## src/rtl/hazard_stall_ctrl_pkg.sv

```systemverilog
// hazard_pkg: shared state encoding and constants for the pipeline hazard controller
package hazard_pkg;
  typedef enum logic [1:0] {ST_RUN, ST_MEM_WAIT, ST_ERR} state_t;
  localparam logic [4:0] REG_ZERO = 5'd0;
  localparam int MEM_TIMEOUT_DEF = 255;
endpackage

```

## src/rtl/hazard_stall_ctrl_sat_counter.sv

```systemverilog
// sat_counter: up-counter that sticks at all-ones, with sync clear and async active-low reset
module sat_counter #(
  parameter int W = 8
) (
  input  logic         clk,
  input  logic         rst_n,
  input  logic         clr,
  input  logic         inc,
  output logic [W-1:0] cnt
);
  always_ff @(posedge clk or negedge rst_n)
    if (!rst_n) cnt <= '0;
    else if (clr) cnt <= '0;
    else if (inc && !(&cnt)) cnt <= cnt + 1'b1;
endmodule

```

## src/rtl/hazard_stall_ctrl.sv

```systemverilog
// hazard_stall_ctrl: load-use stall, branch flush and data-memory freeze sequencing for the 5-stage core
module hazard_stall_ctrl
  import hazard_pkg::*;
#(
  parameter int MEM_TIMEOUT = MEM_TIMEOUT_DEF,
  parameter int TO_W        = 8,
  parameter int CNT_W       = 16
) (
  input  logic             clk,
  input  logic             rst_n,
  input  logic             IDEX_mem_read,
  input  logic [4:0]       IDEX_Rt,
  input  logic [4:0]       IFID_Rs,
  input  logic [4:0]       IFID_Rt,
  input  logic             IFID_uses_rt,
  input  logic             branch_taken,
  input  logic             dmem_req,
  input  logic             dmem_ack,
  output logic             PC_we,
  output logic             IFID_we,
  output logic             IFID_flush,
  output logic             IDEX_bubble,
  output logic             pipe_freeze,
  output logic             mem_err,
  output logic [CNT_W-1:0] stall_cycles
);
  state_t state, state_nxt;
  logic [TO_W-1:0] wait_cnt;
  logic mem_busy, load_use, freeze, advance;
  assign mem_busy = dmem_req & ~dmem_ack;
  assign load_use = IDEX_mem_read & (IDEX_Rt != REG_ZERO) &
                    ((IDEX_Rt == IFID_Rs) | (IFID_uses_rt & (IDEX_Rt == IFID_Rt)));
  assign freeze   = (state == ST_ERR) | mem_busy;
  assign advance  = rst_n & ~freeze & ~load_use;
  always_ff @(posedge clk or negedge rst_n)
    if (!rst_n) state <= ST_RUN;
    else state <= state_nxt;
  // wait_cnt counts consecutive busy cycles, so it reads 1 on the first MEM_WAIT cycle
  always_comb begin
    state_nxt = (state == ST_ERR) ? ST_ERR :
                !mem_busy ? ST_RUN :
                (state == ST_MEM_WAIT && wait_cnt == TO_W'(MEM_TIMEOUT)) ? ST_ERR : ST_MEM_WAIT;
  end
  // reset forces a flushing, non-advancing pipeline
  always_comb begin
    PC_we       = advance;
    IFID_we     = advance;
    IFID_flush  = ~rst_n | (advance & branch_taken);
    IDEX_bubble = ~rst_n | (rst_n & ~freeze & load_use);
    pipe_freeze = rst_n & freeze;
  end
  assign mem_err = (state == ST_ERR);
  sat_counter #(.W(TO_W)) u_wait (
    .clk(clk), .rst_n(rst_n), .clr(~mem_busy | (state == ST_ERR)), .inc(1'b1), .cnt(wait_cnt)
  );
  sat_counter #(.W(CNT_W)) u_stall (
    .clk(clk), .rst_n(rst_n), .clr(1'b0), .inc(~PC_we), .cnt(stall_cycles)
  );
endmodule
```

## config.mk

```make
export PLATFORM = asap7
export DESIGN_NAME = hazard_stall_ctrl
export DESIGN_NICKNAME = d
export VERILOG_FILES = /design/src/rtl/hazard_stall_ctrl_pkg.sv /design/src/rtl/hazard_stall_ctrl_sat_counter.sv /design/src/rtl/hazard_stall_ctrl.sv
export SDC_FILE = /design/constraint.sdc
export NUM_CORES = 1
export LEC_CHECK = 0
export ABC_AREA = 1
export BUFFER_PORTS_ARGS = -buffer_cell BUFx3_ASAP7_75t_R
export CAP_MARGIN = 5
export CELL_PAD_IN_SITES_DETAIL_PLACEMENT = 0
export CELL_PAD_IN_SITES_GLOBAL_PLACEMENT = 1
export CORE_AREA = 2 2 9.4 12.5
export CORNER = WC
export CTS_CLUSTER_DIAMETER = 8
export DETAILED_ROUTE_END_ITERATION = 7
export DIE_AREA = 0 0 11.4 14.5
export PLACE_DENSITY_LB_ADDON = 0.1
export SYNTH_ARGS = -nofsm -noshare
export SYNTH_HDL_FRONTEND = slang
export SYNTH_SLANG_ARGS = --single-unit
```

## constraint.sdc

```tcl
# times in ps, capacitances in fF
create_clock -name clk -period 400 [get_ports clk]
set_input_delay 20 -clock clk [delete_from_list [all_inputs] [get_ports clk]]
set_output_delay 20 -clock clk [all_outputs]
set_load 2 [all_outputs]
```

After elaboration in Yosys (flattened, before gate mapping)
Index checks and enable logic that the tools add are counted.
Word-level totals
  register bits after elaboration: 26
  bits in latches: 0
  RAM bits: 0
  bits in read-only memories: 0
  bits of input ports: 22
  output and inout bits: 22
  logic and storage cells: 42
  memories kept: 0
Cells by class
  $add $sub $neg: 2
  multiply operators: 0
  div/mod/pow operators: 0
  order comparisons: 0
  equality and inequality tests: 6
  shifts and indexed selects: 0
  multiplexer cells: 5
  bitwise operators: 20
  reductions and logical operators: 6
Operators by type and width (number)
  adder 16 x 1 -> 16 bit, second input constant: 1
  two-way mux 8 bit: 2
  AND reduction 16 bit: 1
  equality test 5 bit: 2
  bitwise AND 1 bit: 9
  adder 8 x 1 -> 8 bit, second input constant: 1
  equality test 8 bit, second input constant: 1
  AND reduction 8 bit: 1
  two-way mux 2 bit: 3
  inverter 1 bit: 6
  bitwise OR 1 bit: 5
  nonzero test 5 bit: 1
  equality test 2 x 1 -> 1 bit, second input constant: 1
  equality test 2 bit, second input constant: 1
  logical AND 1 bit: 2
  inequality test 2 x 1 -> 1 bit, second input constant: 1
  logical NOT 1 bit: 1

Depth between registers and ports, before layout
Gate-level depths: netlist of run 1.
  word-level depth: 8
  mapped depth: 9
  mapped depth without buffers: 9

Modules after synthesis
From an unflattened synthesis of run 1, not the netlist that was laid out.
Unflattened totals
  cells, all modules: 270
  area total of the unflattened synthesis: 33.928 um^2
By module, submodules not included
  sat_counter at u_stall: times used 1, cells each 146, area an instance 18.327 um^2, sequential area each 6.065 um^2
  sat_counter at u_wait: times used 1, cells each 74, area an instance 9.492 um^2, sequential area each 3.033 um^2
  hazard_stall_ctrl: times used 1, cells each 50, area an instance 6.109 um^2, sequential area each 0.758 um^2

Worst setup path before layout of run 1
OpenSTA, ideal clock, no wires.
  path kind: register to register
  start: reg u_stall.cnt[0]
  end: reg u_stall.cnt[10]
  setup time: 36.4 ps
  arrival time: 394.3 ps
  slack: -30.6 ps
  stages on the path, launching flop included: 10
  path buffers: 1
  clock period less this slack: 430.6 ps
  cells stage by stage: DFFASRHQNx1 NOR2x2 NAND2x2 NOR3x2 NAND3x2 NOR3x2 NAND2x2 NAND2x2 BUFx12f OAI21x1
On the way
  cells in the longest elaborated chain, start to end: 3
RTL lines
  from (decl): RTL line hazard_stall_ctrl_sat_counter.sv:9  | output logic [W-1:0] cnt
  from (signal assigned): RTL line hazard_stall_ctrl_sat_counter.sv:14  | else if (inc && !(&cnt)) cnt <= cnt + 1'b1;
  branches (longest 3 deep; another with adder 16 x 1 -> 16 bit)
Several ways; the timed one is not identified.
A chain may end at the register's enable or synchronous reset.

Worst setup path in the final report of run 1
  start: reg state[0]
  end: out IFID_flush
On the way
  cells in the longest elaborated chain, start to end: 7
RTL lines
  from (decl): RTL line hazard_stall_ctrl.sv:27  | state_t state, state_nxt;
  from (signal assigned): RTL line hazard_stall_ctrl.sv:37  | else state <= state_nxt;
  equality test 2 bit: RTL line hazard_stall_ctrl.sv:33  | assign freeze = (state == ST_ERR) | mem_busy;
  bitwise OR 1 bit: RTL line hazard_stall_ctrl.sv:33
  inverter 1 bit: RTL line hazard_stall_ctrl.sv:34  | assign advance = rst_n & ~freeze & ~load_use;
  bitwise AND 1 bit (2 in a row): RTL line hazard_stall_ctrl.sv:34
  bitwise AND 1 bit: RTL line hazard_stall_ctrl.sv:48  | IFID_flush = ~rst_n | (advance & branch_taken);
  bitwise OR 1 bit: RTL line hazard_stall_ctrl.sv:48
  to (decl): RTL line hazard_stall_ctrl.sv:21  | output logic IFID_flush,
Every way passes these cells.

==> reports/metrics.yaml, run 1 <==
run_status:
  status: "finished with violations"
  violations: "negative setup slack"
floorplanning:
  die_area_sq_um: 165
  row_count: 38
  io_pins: 44
  dieHeight_um: 14.5
  die_width_um: 11.4
  core_sq_um: 75.3
  floorplan.initialDensity_pct: 38.8
yosys:
  synth_area_sq_um: 29.2
  synth_cell_types: 32
  yosysSeqAreaShare_pct: 33.7
  synth-compound-area-share_pct: 21.1
  synthAdderAreaFrac_pct: 0
  yosys_warnings: 1
  synthSimpleGateAreaFrac_pct: 21.6
  syn_area_per_cell_sq_um: 0.142
  async_reset_ff_share_pct: 100
  synth_comb_area_leader: "simple AND/OR/NAND/NOR gates"
  syn_inst: 206
  synth_seq_cells: 26
  synth_ff_type: "DFFASRHQNx1"
  synthXorXnorAreaFrac_pct: 14.3
timing:
  fin_crit_ps: 442
  clock-skew-final_ps: 7.94
  slew_headroom_pct: 54.7
  setup_slack_ps: -41.7
  hold_ws_ps: 19.6
  finalCritPeriodShare_pct: 110
  setup_viol: 17
  tightest_slew_ps: 145
  rsz0062_at_grt: "true"
  max_freq_mhz: 2260
  hold_violations: 0
  final_max_slew_viol_count: 0
pwr:
  max-vdd-ir-drop_v: 0.00122
  powerDensity_nw_per_um2: 4220
  p_leak_uw: 0.487
clock_network:
  insertion_delay_ps: 79
  clk_pin_slew_ps: 71
  cts_tree: "done"
  clock_path_buffers: 2
  cts_buffers: 3
  cts_root_buffer: "BUFx2"
  htree_levels: 1
  clock-sinks: 26
worst_setup_path:
  critPathLaunchType: "flip-flop"
  critPathArrivalTime_ps: 422
  required_ps: 380
  endpoint_kind: "primary output"
  r2r_slack_ps: -10
  setup.worst_path.class: "reg2out"
  worst-path-max-fanout: 2
route:
  ant_nets: 0
  vias: 2069
  drt_iter0_drc: 22
  drc: 0
  wl_m3_um: 312
  m2Wirelength_um: 216
  drt_first_pass_iters: 2
  wirelength_um: 596
  wl_per_cell_um: 1.50
  drt-vias-per-instance: 5.20
  wl_m4_um: 44
grt:
  overflow: 0
  grt_first_pass_wirelength_um: 994
  busiest_layer: "M3"
  first_global_vias: 2113
  grt_use_total_pct: 4.53
  use_m4_pct: 1.92
  m2_usage_pct: 8.23
  grt_start_max_net_pins: 22
  grt_util_m3_pct: 10.3
finish:
  fin_nets: 345
  final.fill_count: 463
  area_growth_pct: 39.0
  antenna_cells: 0
  drive_gt1_share_pct: 50.3
  final_util_pct: 53.9
  multi_input_area_sq_um: 17.2
  final_cells: 398
  seqCellArea_sq_um: 9.86
flow_run:
  cap_viol_max_count: 0
placed_design:
  place.gp.congestion: 0.535
  placed_cells: 372
  hpwl_um: 480
  port_buffers: 43
min_path:
  hold_class: "in2reg"
[per-layer routing]
metal  vias up  share of wire [%]
M6           0                  0
M2        1133                 36
M5           0                3.7
M4          19                7.4
M3          71                 52
M7           -                  0
M1         846                  -
[cells by family (layout without fill, tap and decap cells)]
family                 after synthesis  count (layout)
flip-flops                          26              26
XOR/XNOR                            26              26
AO/OA/AOI/OAI                       54              54
buffers and inverters               46             136
AND/OR/NAND/NOR                     53              54
other                                1              26
[what timing repair did]
| action | 4_1_cts | 5_1_grt |
|---|---|---|
| pin swaps | 21 | 3 |
| resized for setup | 18 | 1 |
| setup buffers | 12 | 1 |
| gates cloned | 2 | 0 |
| hold buffers | 6 | 1 |
| setup endpoints to repair | 19 | 20 |
| endpoints found under the hold margin | 30 | 3 |
[where the power goes]
| group | switching, uW | total (uW) | leakage (uW) | internal, uW |
|---|---|---|---|---|
| Sequential | 7.14 | 55.7 | 0.0511 | 48.5 |
| Clock | 19.2 | 26.2 | 0.00389 | 7.05 |
| Combinational | 44.3 | 89.5 | 0.432 | 44.8 |
[registers in the layout, summed over array words and instances, names as in the netlist]
register / count
u_stall.cnt: 16
u_wait.cnt: 8
state: 2
[worst max-delay path, stage by stage (launching register included)]
cell and delay (ps):
DFFASRHQNx1 112, AND2x4 39, AO21x2 46, NOR2x2 19, INVx2 12, AOI21x1 27
BUFx6f 32, AO21x1 26, BUFx3 29
[metrics by stage]
| stage | total power (uW) | area, sq um | setup WS, ps | setup TNS, ps |
|---|---|---|---|---|
| 6_report | 171 | 40.6 | -41.7 | -128 |
| 5_1_grt | 179 | 40.6 | -61.8 | -481 |
| 4_1_cts | 174 | 40.4 | -47.5 | -255 |
| 3_5_place_dp | 139 | 37.8 | -11.7 | -132 |
| 3_3_place_gp | 138 | 37.8 | -9.39 | -99.7 |
| 2_1_floorplan | 110 | 30.3 | -28.9 | -324 |
[layout by cell type (no fill, tap or decap), drive strengths merged, types with 5 or more instances in the layout]
| cell | instances |
|---|---|
| INV | 41 |
| OA21 | 8 |
| BUF | 95 |
| TIEHI | 26 |
| DFFASRHQN | 26 |
| NOR2 | 18 |
| AND2 | 7 |
| NAND2 | 14 |
| OAI21 | 28 |
| NOR3 | 5 |
| NAND3 | 5 |
| AOI21 | 7 |
| XOR2 | 23 |
| AO21 | 6 |
[synthesized netlist by cell type (2+ instances only)]
| master | count | area, sq um |
|---|---|---|
| NAND3x2 | 2 | 0.583 |
| NOR3x2 | 2 | 0.583 |
| XOR2x2 | 22 | 3.53 |
| NOR2x2 | 2 | 0.292 |
| NAND2x1 | 9 | 0.787 |
| NOR3x1 | 3 | 0.481 |
| NAND2x2 | 4 | 0.583 |
| OA21x2 | 8 | 0.816 |
| AOI21x1 | 7 | 0.816 |
| NOR2x1 | 16 | 1.40 |
| DFFASRHQNx1 | 26 | 9.86 |
| AND2x2 | 6 | 0.525 |
| INVx1 | 34 | 1.49 |
| AOI22x1 | 3 | 0.437 |
| BUFx2 | 3 | 0.219 |
| AND3x1 | 3 | 0.262 |
| BUFx6f | 2 | 0.292 |
| XNOR2x2 | 3 | 0.481 |
| NAND3x1 | 3 | 0.481 |
| AO21x1 | 5 | 0.437 |
| OAI21x1 | 28 | 3.27 |
| INVx2 | 5 | 0.292 |
[final timing paths]
kind | to | startpoint | cells after the start
max reg2reg | u_stall.cnt[0] | u_stall.cnt[2] | 9
max | IFID_flush | state[0] | 8
max in group asynchronous | u_wait.cnt[4] | rst_n | 6
min | u_wait.cnt[0] | dmem_req | 4
min in group asynchronous | state[1] | rst_n | 5
min reg2reg | u_stall.cnt[14] | u_stall.cnt[14] | 2
[layout make-up]
cell class                 instances  share of cell area, %
tie                               26                   2.80
multi-input combinational        134                   42.5
clock buffer                       3                  0.539
inverter                          40                   4.67
timing repair buffer              92                   19.6
sequential                        26                   24.3
tap                               76                   5.46
clock inverter                     1                  0.180
No activity file was read; power rests on OpenSTA's default activity.
==> run 2: changes to the inputs <==
--- a/config.mk
+++ b/config.mk
@@ -10,11 +10,11 @@
 export CAP_MARGIN = 5
 export CELL_PAD_IN_SITES_DETAIL_PLACEMENT = 0
 export CELL_PAD_IN_SITES_GLOBAL_PLACEMENT = 1
-export CORE_AREA = 2 2 9.4 12.5
+export CORE_AREA = 2 2 8.6 13.7
 export CORNER = WC
 export CTS_CLUSTER_DIAMETER = 8
 export DETAILED_ROUTE_END_ITERATION = 7
-export DIE_AREA = 0 0 11.4 14.5
+export DIE_AREA = 0 0 10.6 15.7
 export PLACE_DENSITY_LB_ADDON = 0.1
 export SYNTH_ARGS = -nofsm -noshare
 export SYNTH_HDL_FRONTEND = slang
==> run 2 against run 1 <==
Against the previous run: the run still ends with negative setup slack unresolved; sequential cell count is the same; register-to-register slack improved by 3 ps; global-route usage about the same; die area rose by 0.68%; design area down 1.9%; utilization down 0.11 points; clock power is 18% higher; wire length is 1.8% lower; non-clock buffer count shrank 7; via count decreased by 3.5%; combinational power is 7.7% lower.
==> reports/metrics.yaml, run 2 (synthesis results as in run 1) <==
run_status:
  status: "finished with violations"
  violations: "negative setup slack"
floorplanning:
  die_area_sq_um: 166  # +0.68%
  dieHeight_um: 15.7  # +8.3%
  io_pins: 44  # unchanged
  core_sq_um: 74.1  # -1.7%
  row_count: 42  # +11%
  floorplan.initialDensity_pct: 39.4  # +0.66 points
  die_width_um: 10.6  # -7.0%
finish:
  area_growth_pct: 36.4
  drive_gt1_share_pct: 47.6  # -2.7 points
  final_cells: 399  # +0.25%
  antenna_cells: 0  # unchanged
  top_regs: "u_stall.cnt: 16 flops, u_wait.cnt: 8 flops, state: 2 flops"
  fin_nets: 338  # -2.0%
  largest_register: "u_stall.cnt"
  final_cell_mix: "46 x BUFx3, 33 x BUFx2, 32 x INVx1, 28 x OAI21x1"
  layout_commonest_cell: "BUFx3"
  largest_reg_flops: 16  # unchanged
placed_design:
  place.gp.congestion: 0.528  # -1.3%
  port_buffers: 43  # unchanged
  dp_slack_ps: -5.74  # +5.99 ps
  hpwl_um: 491  # +2.3%
  placed_cells: 384  # +3.2%
timing:
  max_freq_mhz: 2400  # +5.9%
  fin_crit_ps: 417  # -24.7 ps
  setup_slack_ps: -17.0  # +24.7 ps
  tightest_slew_ps: 180  # +34.8 ps
  finalCritPeriodShare_pct: 104  # -6.2 points
  rsz0062_at_grt: "true"
  final_max_slew_viol_count: 0  # unchanged
  clock-skew-final_ps: 6.39  # -1.55 ps
  slew_headroom_pct: 43.8  # -11 points
  hold_violations: 0  # unchanged
  setup_viol: 11  # -6
worst_setup_path:
  cpPeakStageDelay_ps: 106  # -7 ps
  required_ps: 380  # about the same
  setup.worst_path.class: "reg2out"
  worst-path-max-fanout: 3  # +1
  r2r-start: "state[0]"
  critPathLaunchType: "flip-flop"
  worst_path_max_delay_cell: "DFFASRHQNx1"
  path_cells: "AND2x4 -> AO21x2 -> NOR2x2 -> INVx2 -> AOI21x1 -> BUFx3 -> BUFx6f"
  endpoint_kind: "primary output"
  critPathArrivalTime_ps: 397  # -25 ps
  crit_start: "state[0]"
route:
  ant_nets: 0  # unchanged
  drt_iter0_drc: 10  # -55%
  drt_first_pass_iters: 3  # +1
  wirelength_um: 585  # -1.8%
  wl_m4_um: 56  # +27%
  wl_m3_um: 309  # -0.96%
  drt-vias-per-instance: 5.00  # -3.8%
  wl_per_cell_um: 1.47  # -2.1%
  drc: 0  # unchanged
  m2Wirelength_um: 203  # -6.0%
  vias: 1996  # -3.5%
pwr:
  max-vdd-ir-drop_v: 0.00150  # +23%
  powerDensity_nw_per_um2: 4220  # about the same
  p_leak_uw: 0.470  # -3.4%
  p_total_uw: 168  # -1.8%
clock_network:
  clock-sinks: 26  # unchanged
  htree_levels: 1  # unchanged
  clock_path_buffers: 2  # unchanged
  insertion_delay_ps: 81  # +3 ps
  cts_root_buffer: "BUFx4"
  cts_tree: "done"
  clk_pin_slew_ps: 46  # -25 ps
  cts_buffers: 3  # unchanged
min_path:
  hold_class: "in2reg"
  hp-start: "dmem_req"
grt:
  grt_start_max_net_pins: 26  # +18%
  overflow: 0  # unchanged
  first_global_vias: 2026  # -4.1%
  grt_first_pass_wirelength_um: 980  # -1.4%
  grt_use_total_pct: 4.58  # +0.044 points
flow_run:
  cap_viol_max_count: 0  # unchanged
## run 2: repair_timing
item | 4_1_cts | 5_1_grt
hold buffers | 4 | 0
endpoints found under the setup margin | 17 | 20
resized for setup | 8 | 1
setup buffers | 5 | 1
pin swaps | 3 | 9
hold endpoints to repair | 1 | 0
gates cloned | 1 | 0
## run 2: area by class of cell
type,instances,area [sq um]
fill,437,34.3
multi-input combinational,134,16.8
sequential,26,9.86
timing repair buffer,85,7.30
tap,84,2.45
inverter,40,1.90
tie,26,1.14
clock buffer,3,0.306
clock inverter,1,0.0729
## run 2: worst max-delay path, delay by kind of cell (launching register included)
kind	cells	cell delay, ps
DFF	1	106
buffers and inverters	3	79
and+or+nand+nor	2	57
AOI/OAI and AO/OA	2	72
## run 2: worst paths after layout
kind	to	slack [ps]	cells past startpoint
max	PC_we	-17	7
min	u_wait.cnt[2]	1	3
max reg2reg	u_stall.cnt[1]	-7	9
min reg2reg	u_stall.cnt[14]	109	2
max in group asynchronous	u_stall.cnt[11]	287	5
min in group asynchronous	u_stall.cnt[0]	22	5
## run 2: stage by stage
stage                     utilization [%]  hold WS [ps]  TNS (ps)  area [sq um]
after detailed placement             51.8          15.5     -41.7          38.4
after CTS                            53.6          1.66      -126          39.7
after global placement               51.8          15.4     -3.35          38.4
after global routing                 53.8          1.27      -362          39.8
final                                53.8          1.00     -83.6          39.8
after floorplan                         -         -8.25      -324          30.3
## run 2: routing by layer
metal  GRT usage, %  vias to the layer above  part of all wire [%]
M7                0                        -                     0
M6                0                        0                     0
M5             1.46                        0                   2.9
M4             2.12                       19                   9.6
M3             10.1                       73                    53
M2             8.40                     1072                    35
M1                -                      832                     -
## run 2: power breakdown
group          total [uW]  switching, uW  internal [uW]  leakage, uW
clock network        31.0           19.4           11.5      0.00601
logic                82.6           41.2           41.0        0.413
registers            54.7           6.11           48.5       0.0511
==> run 3: changes to the inputs <==
==> constraint.sdc (replaced) <==
# times in ps, capacitances in fF
create_clock -name clk -period 540 [get_ports clk]
set_input_delay 27 -clock clk [delete_from_list [all_inputs] [get_ports clk]]
set_output_delay 27 -clock clk [all_outputs]
set_load 2 [all_outputs]
==> run 3 against run 2 <==
Against the previous run: the flow now finishes without violations; non-clock buffer count decreased by 39; design area shrank 8.7%; utilization decreased by 4.7 points; power decreased by 30%; clock-buffer cell count stayed put; clock skew fell by 1.3 ps; first-iteration DRC count down 10%; largest power group unchanged; register-to-register slack gained 83 ps; final cell count is 10% lower; global-route usage decreased by 0.18 points; critical path depth unchanged.
==> reports/metrics.yaml, run 3 (synthesis results as in run 1) <==
pwr:
  powerDensity_nw_per_um2: 3240  # -23%
  p_total_uw: 118  # -30%
  p_leak_uw: 0.389  # -17%
  max-vdd-ir-drop_v: 0.000865  # -42%
route:
  wl_m3_um: 294  # -4.9%
  top_layer_used: "M5"
  m2Wirelength_um: 189  # -6.9%
  wl_m4_um: 61  # +8.9%
  drt-vias-per-instance: 5.17  # +3.4%
  vias: 1857  # -7.0%
  drt_first_pass_iters: 2  # -1
  drt_iter0_drc: 9  # -1
  ant_nets: 0  # unchanged
  wirelength_um: 568  # -2.9%
  drc: 0  # unchanged
  wl_per_cell_um: 1.58  # +7.9%
finish:
  layout_commonest_cell: "BUFx3"
  top_regs: "u_stall.cnt: 16 flops, u_wait.cnt: 8 flops, state: 2 flops"
  largest_register: "u_stall.cnt"
  area_growth_pct: 24.5
  largest_reg_flops: 16  # unchanged
  drive_gt1_share_pct: 39.3  # -8.3 points
  final_cells: 359  # -10%
  final.fill_count: 440  # +0.69%
  antenna_cells: 0  # unchanged
  final_cell_mix: "44 x BUFx3, 34 x INVx1, 28 x OAI21x1, 26 x DFFASRHQNx1, 26 x TIEHIx1"
  fin_nets: 298  # -12%
  final_cell_area_sq_um: 36.3  # -8.7%
worst_setup_path:
  r2r_slack_ps: 76  # +83 ps
  cp_num_buf_inv: 3  # unchanged
  critPathLaunchType: "flip-flop"
  cpPeakStageDelay_ps: 109  # +3 ps
  critPathArrivalTime_ps: 463  # +66 ps
  worst_path_max_delay_cell: "DFFASRHQNx1"
  endpoint_kind: "primary output"
  cp.depth: 7  # unchanged
  r2r-start: "u_stall.cnt[0]"
  worst-path-max-fanout: 16  # +13
  timing.rr.end: "u_stall.cnt[10]"
  rr_worst_depth: 8  # -1
  setup.worst_path.class: "reg2out"
  path_cells: "AND2x4 -> AO21x2 -> NOR2x2 -> INVx1 -> AOI21x1 -> BUFx3 -> BUFx3"
  crit_top_cell: "BUFx3"
  critPathTopFamily: "buffers and inverters"
  required_ps: 513  # +133 ps
timing:
  setup_slack_ps: 49.8  # +66.8 ps
  finalCritPeriodShare_pct: 90.8
  clock-skew-final_ps: 5.13  # -1.26 ps
  fin_crit_ps: 490
  tns_ps: 0  # +83.6 ps
  final_max_slew_viol_count: 0  # unchanged
  setup_viol: 0  # -11
  hold_violations: 0  # unchanged
  tightest_slew_ps: 199  # +19.5 ps
  slew_headroom_pct: 37.7  # -6.1 points
  rsz0062_at_grt: "false"
  max_freq_mhz: 2040
clock_network:
  cts_root_buffer: "BUFx4"
  cts_buffers: 3  # unchanged
  clk_pin_slew_ps: 43  # -3 ps
  clock_path_buffers: 2  # unchanged
  htree_levels: 1  # unchanged
  insertion_delay_ps: 80  # -2 ps
  clock-sinks: 26  # unchanged
  post_cts_resized: 0  # -8
  cts_tree: "done"
  cts_setup_buffers: 0  # -5
  hold_buffers: 0  # -4
placed_design:
  port_buffers: 43  # unchanged
  dp_slack_ps: 78.5  # +84.2 ps
  hpwl_um: 466  # -5.1%
  place.gp.congestion: 0.547  # +3.6%
  dpl_cell_area_sq_um: 36.0  # -6.3%
  placed_cells: 355  # -7.6%
flow_run:
  cap_viol_max_count: 0  # unchanged
floorplanning:
  core_sq_um: 74.1  # unchanged
  die_area_sq_um: 166  # unchanged
  row_count: 42  # unchanged
  dieHeight_um: 15.7  # unchanged
  io_pins: 44  # unchanged
  die_width_um: 10.6  # unchanged
  floorplan.initialDensity_pct: 39.4  # unchanged
grt:
  grt_first_pass_wirelength_um: 932  # -4.9%
  grt_use_total_pct: 4.39  # -0.18 points
  first_global_vias: 1854  # -8.5%
  grt_start_max_net_pins: 29  # +12%
  overflow: 0  # unchanged
min_path:
  hold_class: "in2async"
run_status:
  status: "finished, final reports clean"
## run 3: changes by cell type in the layout (fill, tap and decap cells not counted), sizes merged
cell / previous run / this run
BUF: 88 / 49
NAND2: 14 / 13
## run 3: where the power goes
| group | internal (uW) | total [uW] | switching (uW) | leakage, uW |
|---|---|---|---|---|
| logic | 24.9 | 52.4 | 27.1 | 0.332 |
| registers | 35.9 | 42.6 | 6.58 | 0.0511 |
| clock network | 8.55 | 22.7 | 14.1 | 0.00601 |
## run 3: how the worst max path moves through the flow
stage	startpoint	to	slack (ps)
global placement	u_stall.cnt[0]	u_stall.cnt[2]	84
global route	state[0]	PC_we	28
floorplan	u_stall.cnt[0]	u_stall.cnt[10]	109
detailed placement	u_stall.cnt[0]	u_stall.cnt[10]	79
finish	state[0]	PC_we	50
CTS	state[0]	PC_we	45
## run 3: cell type report
| type | instances | area, sq um | area share [%] |
|---|---|---|---|
| clock buffer | 3 | 0.306 | 0.842 |
| multi-input combinational | 133 | 16.7 | 45.8 |
| sequential | 26 | 9.86 | 27.1 |
| tap | 84 | 2.45 | 6.74 |
| timing repair buffer | 46 | 3.99 | 11.0 |
| inverter | 40 | 1.87 | 5.13 |
| clock inverter | 1 | 0.0729 | 0.201 |
| tie | 26 | 1.14 | 3.13 |
## run 3: metrics by stage
stage / utilization, % / hold slack [ps]
after global placement: 48.5 / 100
after global routing: 49.1 / 4.22
after floorplan: - / -1.25
final: 49.1 / 0.225
after CTS: 49.1 / 1.77
after detailed placement: 48.5 / 98.3
## run 3: worst register-to-register path, delay by kind of cell (launching register included)
kind,cells,stage delay (ps)
compound gates,1,36
flops,1,123
simple gates,7,275
## run 3: per-layer routing
layer  vias up  GRT usage (%)
M7           -              0
M6           0              0
M5           0           1.66
M4          23           2.51
M3          80           9.44
M2        1002           7.76
M1         752              -
